`src/rtl/slice_serial_adder_pkg.sv`:
```
// Shared constants for the slice-serial adder.
// Optional build macro: SLICE_SERIAL_ADDER_OVF_EN adds the signed overflow flag.
`ifndef SLICE_SERIAL_ADDER_PKG_SV
`define SLICE_SERIAL_ADDER_PKG_SV

`define SLICE_SERIAL_ADDER_CHECK(W, S) \
  if (((W) % (S)) != 0) begin : g_width_check \
    $error("WIDTH must be a multiple of SLICE"); \
  end

package slice_serial_adder_pkg;

  typedef enum logic [1:0] {
    IDLE = 2'd0,
    RUN  = 2'd1,
    DONE = 2'd2
  } state_t;

endpackage

`endif

```
`src/rtl/slice_serial_adder_add_slice.sv`:
```
// Combinational SLICE-bit ripple-carry adder.
// Built as a chain of 1-bit full adders.
module add_slice
  import slice_serial_adder_pkg::*;
#(
  parameter int SLICE = 4
) (
  output logic [SLICE-1:0] sum,
  output logic             cout,
  input  logic [SLICE-1:0] a,
  input  logic [SLICE-1:0] b,
  input  logic             cin
);

  logic [SLICE:0] c;

  assign c[0] = cin;

  for (genvar i = 0; i < SLICE; i++) begin : g_fa
    assign sum[i]   = a[i] ^ b[i] ^ c[i];
    assign c[i+1]   = (a[i] & b[i]) | (c[i] & (a[i] ^ b[i]));
  end

  assign cout = c[SLICE];

endmodule

```
`src/rtl/slice_serial_adder.sv`:
```
// Wide adder that processes SLICE bits per clock through one adder slice.
// Optional build macro: SLICE_SERIAL_ADDER_OVF_EN adds output ovf.
module slice_serial_adder
  import slice_serial_adder_pkg::*;
#(
  parameter int WIDTH = 16,
  parameter int SLICE = 4
) (
  input  logic             clk,
  input  logic             rst_n,
  input  logic             in_valid,
  output logic             in_ready,
  input  logic [WIDTH-1:0] a,
  input  logic [WIDTH-1:0] b,
  input  logic             cin,
  output logic             out_valid,
  input  logic             out_ready,
  output logic [WIDTH-1:0] sum,
`ifdef SLICE_SERIAL_ADDER_OVF_EN
  output logic             ovf,
`endif
  output logic             cout
);

  `SLICE_SERIAL_ADDER_CHECK(WIDTH, SLICE)

  localparam int NSLICE = WIDTH / SLICE;
  localparam int CW = (NSLICE > 1) ? $clog2(NSLICE) : 1;
  localparam logic [CW-1:0] LAST = CW'(NSLICE - 1);

  state_t           state;
  logic [WIDTH-1:0] a_q;
  logic [WIDTH-1:0] b_q;
  logic             carry;
  logic [CW-1:0]    cnt;

  logic [SLICE-1:0] s_a;
  logic [SLICE-1:0] s_b;
  logic [SLICE-1:0] s_sum;
  logic             s_cout;
  logic [WIDTH-1:0] sum_nxt;

  assign s_a = a_q[SLICE-1:0];
  assign s_b = b_q[SLICE-1:0];

  add_slice #(
    .SLICE(SLICE)
  ) u_slice (
    .sum (s_sum),
    .cout(s_cout),
    .a   (s_a),
    .b   (s_b),
    .cin (carry)
  );

  // New slice result enters at the top; earlier slices move down.
  assign sum_nxt = (sum >> SLICE)
                 | (WIDTH'(s_sum) << (WIDTH - SLICE));

`ifdef SLICE_SERIAL_ADDER_OVF_EN
  logic msb_cin;

  // Carry into the operand MSB recovered from the final slice's top bit.
  assign msb_cin = s_a[SLICE-1] ^ s_b[SLICE-1] ^ s_sum[SLICE-1];
`endif

  // Sequencer: capture, shift through the slice, hold result.
  always_ff @(posedge clk or negedge rst_n) begin
    if (!rst_n) begin
      state     <= IDLE;
      in_ready  <= 1'b1;
      out_valid <= 1'b0;
      sum       <= '0;
      cout      <= 1'b0;
      a_q       <= '0;
      b_q       <= '0;
      carry     <= 1'b0;
      cnt       <= '0;
`ifdef SLICE_SERIAL_ADDER_OVF_EN
      ovf       <= 1'b0;
`endif
    end else begin
      unique case (state)
        IDLE: begin
          if (in_valid) begin
            a_q      <= a;
            b_q      <= b;
            carry    <= cin;
            cnt      <= '0;
            in_ready <= 1'b0;
            state    <= RUN;
          end
        end
        RUN: begin
          a_q   <= a_q >> SLICE;
          b_q   <= b_q >> SLICE;
          sum   <= sum_nxt;
          carry <= s_cout;
          if (cnt == LAST) begin
            cout      <= s_cout;
`ifdef SLICE_SERIAL_ADDER_OVF_EN
            ovf       <= s_cout ^ msb_cin;
`endif
            out_valid <= 1'b1;
            state     <= DONE;
          end else begin
            cnt <= cnt + 1'b1;
          end
        end
        DONE: begin
          if (out_ready) begin
            out_valid <= 1'b0;
            in_ready  <= 1'b1;
            state     <= IDLE;
          end
        end
        default: begin
          out_valid <= 1'b0;
          in_ready  <= 1'b1;
          state     <= IDLE;
        end
      endcase
    end
  end

endmodule
```
`config.mk`:
```
export PLATFORM = asap7
export DESIGN_NAME = slice_serial_adder
export DESIGN_NICKNAME = d
export VERILOG_FILES = /design/src/rtl/slice_serial_adder_pkg.sv /design/src/rtl/slice_serial_adder_add_slice.sv /design/src/rtl/slice_serial_adder.sv
export SDC_FILE = /design/constraint.sdc
export NUM_CORES = 1
export LEC_CHECK = 0
export ABC_AREA = 1
export BUFFER_PORTS_ARGS = -buffer_cell BUFx2_ASAP7_75t_R
export CAP_MARGIN = 20
export CORE_MARGIN = 1
export CORE_UTILIZATION = 23
export CORNER = BC
export CTS_BUF_LIST = BUFx8_ASAP7_75t_R
export DETAILED_ROUTE_END_ITERATION = 16
export GPL_ROUTABILITY_DRIVEN = 0
export HOLD_SLACK_MARGIN = 8.0
export PLACE_DENSITY = 0.4
export SETUP_SLACK_MARGIN = 40.0
export SLEW_MARGIN = 15
export SYNTH_ARGS = -nofsm -noshare
export SYNTH_HDL_FRONTEND = slang
export SYNTH_SLANG_ARGS = --single-unit
```
`constraint.sdc`:
```
# times in ps, capacitances in fF
create_clock -name clk -period 220 [get_ports clk]
set_clock_uncertainty 20 [all_clocks]
set_input_delay 22 -clock clk [delete_from_list [all_inputs] [get_ports clk]]
set_output_delay 22 -clock clk [all_outputs]
set_load 2 [all_outputs]
```
* After elaboration in Yosys (flattened, before gate mapping)
Index checks and enable logic that the tools add are counted.
** Word-level totals
- Flip-flop bits (word level) :: 56
- Input bits :: 37
- Output and inout bits :: 19
- Word-level logic and storage cells :: 67
** Cells by class
- $add $sub $neg :: 1
- Equality and inequality tests :: 7
- Mux-type cells :: 19
- Bitwise logic cells :: 23
- Reductions and logical operators :: 8
** Operator list (number)
- $pmux W16 S2 :: 2
- $mux W16 :: 2
- $or A12 B16 Y16 :: 1
- $reduce_and A3 Y1 :: 4
- $mux W2 :: 5
- $and A1 B1 Y1 :: 8
- $ne A2 B2 Y1 const B :: 4
- $xor A1 B1 Y1 :: 8
- $pmux W1 S3 :: 2
- $pmux W2 S3 :: 1
- $mux W1 :: 5
- $eq A2 B2 Y1 const B :: 2
- $or A1 B1 Y1 :: 4
- $pmux W2 S2 :: 1
- $reduce_and A2 Y1 :: 2
- $add A2 B1 Y2 const B :: 1
- $eq A2 B1 Y1 const B :: 1
- $logic_not A2 Y1 :: 1
- $not A1 Y1 :: 2
- $pmux W1 S2 :: 1
- $reduce_bool A2 Y1 :: 1

* Logic depth before layout (Yosys ltp)
Gate-level depths: netlist of run 1.
- Depth in word-level cells :: 10
- Gate-level depth with buffers :: 11
- Mapped depth without buffers :: 11

* Modules after synthesis
A second synthesis of run 1 with hierarchy kept.
** Unflattened totals
- Cells, all modules :: 340
- Area, all modules :: 48.056 um^2
** By module, submodules not included
- slice_serial_adder :: times used 1, cells an instance 328, area each 46.656 um^2, sequential area each 21.228 um^2
- add_slice :: times used 1, cells an instance 12, area each 1.400 um^2, sequential area each 0.000 um^2

* Least setup slack after synthesis of run 1
OpenSTA, ideal clock, no wires.
- Path type :: flip-flop to flip-flop
- From :: register b_q[0]
- To :: register sum[15]
- Setup time :: 14.8 ps
- Arrival :: 198.3 ps
- Required time :: 185.2 ps
- Setup slack :: -13.1 ps
- Cell stages (with the launch flop) :: 11
- Buffers on the path :: 0
- Period minus slack after synthesis :: 233.1 ps
- Path through :: DFFASRHQNx1 INVx1 FAx1 INVx1 FAx1 INVx1 FAx1 INVx1 FAx1 NOR2x1 AO21x1
** Between the ends
- Longest elaborated chain between the ends :: 9
- Elaborated cells between the ends (all ways) :: 10
- Those cells by class :: 10 x bitwise
** RTL lines
- from (decl) :: line slice_serial_adder.sv:33 : logic [WIDTH-1:0] b_q;
- from (signal assigned) :: line slice_serial_adder.sv:96 : b_q <= b_q >> SLICE;
- $xor A1 B1 Y1 :: line slice_serial_adder_add_slice.sv:21 : assign c[i+1] = (a[i] & b[i]) | (c[i] & (a[i] ^ b[i]));
- $and A1 B1 Y1 :: line slice_serial_adder_add_slice.sv:21
- $or A1 B1 Y1 * :: line slice_serial_adder_add_slice.sv:21
- $and A1 B1 Y1 * :: line slice_serial_adder_add_slice.sv:21
- $or A1 B1 Y1 * :: line slice_serial_adder_add_slice.sv:21
- $and A1 B1 Y1 * :: line slice_serial_adder_add_slice.sv:21
- $or A1 B1 Y1 * :: line slice_serial_adder_add_slice.sv:21
- $xor A1 B1 Y1 * :: line slice_serial_adder_add_slice.sv:20 : assign sum[i] = a[i] ^ b[i] ^ c[i];
- $or A12 B16 Y16 * :: line slice_serial_adder.sv:58 : | (WIDTH'(s_sum) << (WIDTH - SLICE));
- to (signal assigned) :: line slice_serial_adder.sv:97 : sum <= sum_nxt;
- to (decl) :: line slice_serial_adder.sv:18 : output logic [WIDTH-1:0] sum,
Mark *: on every way between the ends. The rest lies on a longest branch, timed or not.
A chain may end at the register's enable or synchronous reset.

* Worst setup path after layout of run 1
Same ends and word-level chain as after synthesis.

==> results of run 1 <==
[synthesized netlist by cell type (all sizes together)]
library cell  count  share of area
INV              70          0.066
DFFASRHQN        56           0.45
NAND2            40          0.074
AOI21            28          0.069
OAI21            28          0.069
NOR3             25          0.085
BUF              21          0.038
NOR2             19          0.035
AO21             17          0.032
OR2              16          0.030
OAI22             8          0.025
FA                4          0.017
NAND3             1         0.0034
OA21              1         0.0022
OR4               1         0.0022
TIEHI             1        0.00093
[critical path, delay by kind of cell (launching register included)]
family | cells | cell delay (ps)
AOI/OAI and AO/OA | 1 | 12
adders and majority gates | 4 | 92
buffers and inverters | 4 | 45
DFF | 1 | 43
and+or+nand+nor | 1 | 10
[repair_timing]
item | in CTS | in global routing
gates resized for setup | 15 | 34
pin swaps | 3 | 15
hold buffers | 92 | 0
endpoints found under the setup margin | 37 | 42
setup buffers | 7 | 11
hold endpoints to repair | 63 | 0
cloned | 2 | 5
[stage by stage]
step	area, µm²	setup slack [ps]	hold slack [ps]	power (mW)	instances
6_report	68.5	-15.7	9.47	2.74	670
5_1_grt	68.5	-24.4	8.84	2.86	670
4_1_cts	65.8	-17.0	8.20	2.55	654
3_5_place_dp	56.6	-16.2	11.9	2.16	545
3_3_place_gp	56.6	-16.0	11.5	2.16	545
2_1_floorplan	49.6	-11.5	-23.8	1.95	391
[registers in the layout, summed over array words and instances (netlist names)]
name	cells
carry	1
state	2
sum	16
cout	1
a_q	16
cnt	2
in_ready	1
b_q	16
out_valid	1
[power breakdown]
| part | internal (mW) | total [mW] | switching (mW) |
|---|---|---|---|
| logic | 0.765 | 1.74 | 0.971 |
| clock network | 0.126 | 0.251 | 0.125 |
| registers | 0.624 | 0.751 | 0.127 |
[cells by family after synthesis]
logic type      Yosys count  share of synthesized area
compound gates           82                      0.197
fa+ha+maj                 4                     0.0173
buf+inv                  91                      0.104
flops                    56                      0.451
other cells               1                   0.000929
simple gates            102                      0.230
[how the worst max path moves through the flow]
stage / startpoint / depth (start not counted) / slack [ps] / to
4_1_cts: b_q[0]$_DFFE_PN0P_ / 10 / -17 / sum[15]$_DFFE_PN0P_
5_1_grt: b_q[0]$_DFFE_PN0P_ / 10 / -24 / sum[15]$_DFFE_PN0P_
3_5_place_dp: b_q[0]$_DFFE_PN0P_ / 10 / -16 / sum[15]$_DFFE_PN0P_
6_report: b_q[0]$_DFFE_PN0P_ / 10 / -16 / sum[15]$_DFFE_PN0P_
3_3_place_gp: b_q[0]$_DFFE_PN0P_ / 10 / -16 / sum[15]$_DFFE_PN0P_
2_1_floorplan: b_q[0]$_DFFE_PN0P_ / 10 / -12 / sum[15]$_DFFE_PN0P_
[area by class of cell]
| cell class | count | area, µm² |
|---|---|---|
| timing repair buffer | 188 | 15.9 |
| clock buffer | 6 | 1.05 |
| tie | 56 | 2.45 |
| sequential | 56 | 21.2 |
| inverter | 70 | 3.18 |
| multi-input combinational | 188 | 21.7 |
| fill | 998 | 132 |
| clock inverter | 2 | 0.0875 |
| tap | 104 | 3.03 |
[layer usage]
layer / share of wire / global-route usage / vias to the layer above / wire (µm)
M5: 0.021 / 0.0134 / 0 / 22
M6: 0 / 0 / 0 / 0
M3: 0.46 / 0.0903 / 108 / 484
M1: - / - / 1426 / -
M7: 0 / 0 / - / 0
M4: 0.064 / 0.0175 / 22 / 68
M2: 0.46 / 0.118 / 1958 / 482
==> results.md, run 1 <==
- DP Wirelength: 642 µm
- Row cnt: 52
- Nets: 606
- Seq/Total Area, Yosys: 0.451
- Highest clock rate: 4240 MHz
- Mapped Cells: 336
- Post-Syn Area: 47.1 µm²
- Detail Route Antenna Nets: 0
- Clock Sink Count: 56
- Ports: 56
- Vias per Instance: 5.24
- Commonest non-fill, non-tap cell in the layout: BUFx2
- Core area: 200 µm²
- Worst-Margin Slew: 92.9 ps
- Hold endpoint: a_q[10]$_DFFE_PN0P_
- Slowest-stage cell, CP: DFFASRHQNx1
- Unrepaired setup endpoints after global routing: yes
- Iter 0 DRT Violations: 71
- CTS root buf: BUFx8
- Tcrit/Tclk final: 1.07
- Worst path most repeated cell: FAx1
- DIE HEIGHT: 16.3 µm
- Initial core utilization: 0.235
- Hold Path Stages: 7
- Num CTS Buffers: 5
- Status: finished with violations
- Die Footprint: 266 µm²
- Commonest non-fill, non-tap cells in the layout: 148 x BUFx2, 67 x INVx1, 56 x DFFASRHQNx1, 56 x TIEHIx1, 37 x NAND2x1
- Hold Crit Class: in -> reg
- Total grt overflow: 0
- Capturing point of the worst reg2reg path: sum[15]$_DFFE_PN0P_
- Fin crit period: 236 ps
- # H-tree levels: 2
- Final Hold Viols: 0
- First-pass GRT wire length: 1.65 mm
- Finish-stage setup viols: 2
- Worst Setup Start Kind: flop
- GRT Util Overall: 0.0488
- Max VDD drop: 0.0101 V
- # port buffers: 55
- Routed WL: 1.06 mm
- R2R setup slack: -16 ps
- Leakage power: 32.4 nW
- Utilization after layout: 0.342
- CP Max Fanout: 2
- P per Cell Area: 40000 nW/µm²
- Rel. slew slack: 0.710
- Routed WL per cell: 1.58 µm
- Reg2reg start: b_q[0]$_DFFE_PN0P_
- Max Cap Viol: 0
- Pin count of the biggest net entering global routing: 32
- Area growth from synthesis to layout: 45.5%
- Ant diodes: 0
- Hold Crit Start: a[10]
- Worst setup margin: -15.7 ps
- Clock Latency Late Sink: 38 ps
- DR DRC count: 0
- CTS tree: built
- Bufs on Longest Clock Path: 2
- Vias in the first global route: 3388
- Setup crit end kind: flop
- Detailed Routing Iterations Pass 1: 3
- Yosys warns: 1
- Fin Setup TNS: -18.8 ps
- Kind of critical path: reg -> reg
- Die width: 16.3 µm
- R2R cell count: 10
- Failing checks: setup timing
- Vias: 3514
- Pins over their slew limit: 0
- CTS clk-pin slew, worst paths: 15 ps
- Slowest stage delay, CP: 43 ps
- CP cell instances: INVx2, FAx1, INVx1, FAx1, INVx1, FAx1, INVx1, FAx1, NOR2x1, AO21x1
- Mapped Avg Cell Area: 0.140 µm²
- Critical Path RT: 225 ps
- FF+latch count, synth: 56
- Synth unique cells: 19
- Share of layout cells above drive strength 1: 0.401
- CP Data Arrival Time: 241 ps
Note: power is estimated with default switching activity, not from simulation.
==> run 2: changes to the inputs <==
- PLACE_DENSITY: 0.4 -> 0.39
- clock period: 220 -> 298 ps (I/O delays scaled with it)
==> run 2 against run 1 <==
Against the previous run: the run now ends clean; critical path depth stayed put; combinational power decreased by 42%; worst hold slack worse by 0.81 ps; core utilization down 3.1 points; largest cell class is now registers; largest power group unchanged; highest routed layer unchanged.
==> results.md, run 2 (synthesis results as in run 1) <==
- Status: finished clean
- Core area: 200 µm²
- Area growth from synthesis to layout: 32.5%
- DP Wirelength: 629 µm
- M4 Usage GRT: 0.0181
- # port buffers: 55
- Detail Route Antenna Nets: 0
- Reg2reg start: b_q[0]$_DFFE_PN0P_
- R2R cell count: 10
- Leakage power: 26.6 nW
- Clock Sink Count: 56
- Die Footprint: 266 µm²
- Routed WL per cell: 1.56 µm
- FILL cells: 998
- CTS tree: built
- Finish-stage setup viols: 0
- Setup crit end kind: flop
- Hold Crit Start: b[0]
- Post-route cell area: 62.4 µm²
- DR WL M4: 65 µm
- Final Hold Viols: 0
- Highest clock rate: 4110 MHz
- DR DRC count: 0
- Hold endpoint: b_q[0]$_DFFE_PN0P_
- Pins over their slew limit: 0
- Finished Layout Cells: 625
- # H-tree levels: 2
- Ports: 56
- Vias per Instance: 5.23
- CTS clk-pin slew, worst paths: 15 ps
- Critical Path RT: 304 ps
- M3 routed WL: 449 µm
- Worst-Margin Slew: 116 ps
- Nets: 562
- DP Worst Slack: 55.7 ps
- Max Cap Viol: 0
- Commonest non-fill, non-tap cells in the layout: 135 x BUFx2, 69 x INVx1, 56 x DFFASRHQNx1, 56 x TIEHIx1, 40 x NAND2x1
- GRT Util Overall: 0.0472
- Bufs on Longest Clock Path: 2
- Unrepaired setup endpoints after global routing: no
- Row cnt: 52
- R2R setup slack: 55 ps
- Worst setup margin: 54.6 ps
- GR peak layer: M2
- Iter 0 DRT Violations: 45
- M3 Resource Use GR: 0.0918
- Setup crit start: b_q[0]$_DFFE_PN0P_
- Vias: 3266
- Vias in the first global route: 3289
- Max VDD drop: 0.00678 V
- Pin count of the biggest net entering global routing: 34
- Placed Area: 55.6 µm²
- Num CTS Buffers: 5
- P per Cell Area: 27800 nW/µm²
- Worst Setup Start Kind: flop
- DIE HEIGHT: 16.3 µm
- Tcrit/Tclk final: 0.817
- Share of layout cells above drive strength 1: 0.324
- Routed WL: 973 µm
- Commonest non-fill, non-tap cell in the layout: BUFx2
- Capturing point of the worst reg2reg path: sum[15]$_DFFE_PN0P_
- Rel. slew slack: 0.636
- Hold Crit Class: in -> reg
- Total grt overflow: 0
- Kind of critical path: reg -> reg
- Hold Path Stages: 6
- Biggest regs: a_q (16), b_q (16), sum (16)
- Wl on M2: 435 µm
- Initial core utilization: 0.235
- Ant diodes: 0
- Placed Cells: 538
- Clock Latency Late Sink: 39 ps
- M2 Usage GRT: 0.108
- Fin crit period: 243 ps
- CP Data Arrival Time: 249 ps
- Fin Setup TNS: 0 ps
- CP Max Fanout: 2
- First-pass GRT wire length: 1.59 mm
- CTS root buf: BUFx8
- Die width: 16.3 µm
- Detailed Routing Iterations Pass 1: 4
- Post-CTS setup buffers: 0
==> run 2: critical path, cell delays in order, from the launching register on <==
cell,delay [ps]
DFFASRHQNx1,40
INVx1,13
FAx1,19
INVx1,12
FAx1,17
INVx1,12
FAx1,17
INVx1,12
FAx1,44
NOR2x1,10
AO21x1,13
==> run 2: final cells by class <==
cell class                      count  area, µm²  share of cell area
Sequential cell                    56       21.2               0.340
Multi-Input combinational cell    188       20.9               0.335
Timing Repair Buffer              144       10.7               0.171
Inverter                           70       3.12              0.0500
Tap cell                          104       3.03              0.0486
Tie cell                           56       2.45              0.0392
Clock buffer                        5      0.875              0.0140
Clock inverter                      2      0.102             0.00163
==> run 2: per-layer routing <==
layer / vias to the layer above / part of all wire
M6: 0 / 0
M2: 1820 / 0.45
M4: 21 / 0.067
M7: - / 0
M1: 1338 / -
M3: 87 / 0.46
M5: 0 / 0.023
==> run 2: repair_timing <==
| item | CTS | global route |
|---|---|---|
| gates resized for setup | 0 | 0 |
| endpoints found under the hold margin | 71 | 0 |
| hold buffers | 80 | 0 |
==> run 2: power by group <==
group	internal [mW]	leakage, nW	switching, mW
registers	0.461	6.27	0.0979
logic	0.382	19.6	0.623
clock network	0.0785	0.810	0.0925
total	0.921	26.6	0.814
==> run 2: how the worst max path moves through the flow <==
stage               slack [ps]                   to
floorplan                   65  sum[15]$_DFFE_PN0P_
global placement            58  sum[15]$_DFFE_PN0P_
detailed placement          56  sum[15]$_DFFE_PN0P_
CTS                         53  sum[15]$_DFFE_PN0P_
global route                43  sum[15]$_DFFE_PN0P_
finish                      55  sum[15]$_DFFE_PN0P_
==> run 2: metrics by stage <==
stage / hold slack (ps) / total power [mW] / util
floorplan: -16.0 / 1.44 / -
global placement: 18.5 / 1.56 / 0.278
detailed placement: 18.4 / 1.56 / 0.278
CTS: 8.22 / 1.76 / 0.312
global route: 9.11 / 1.82 / 0.312
finish: 8.66 / 1.73 / 0.312
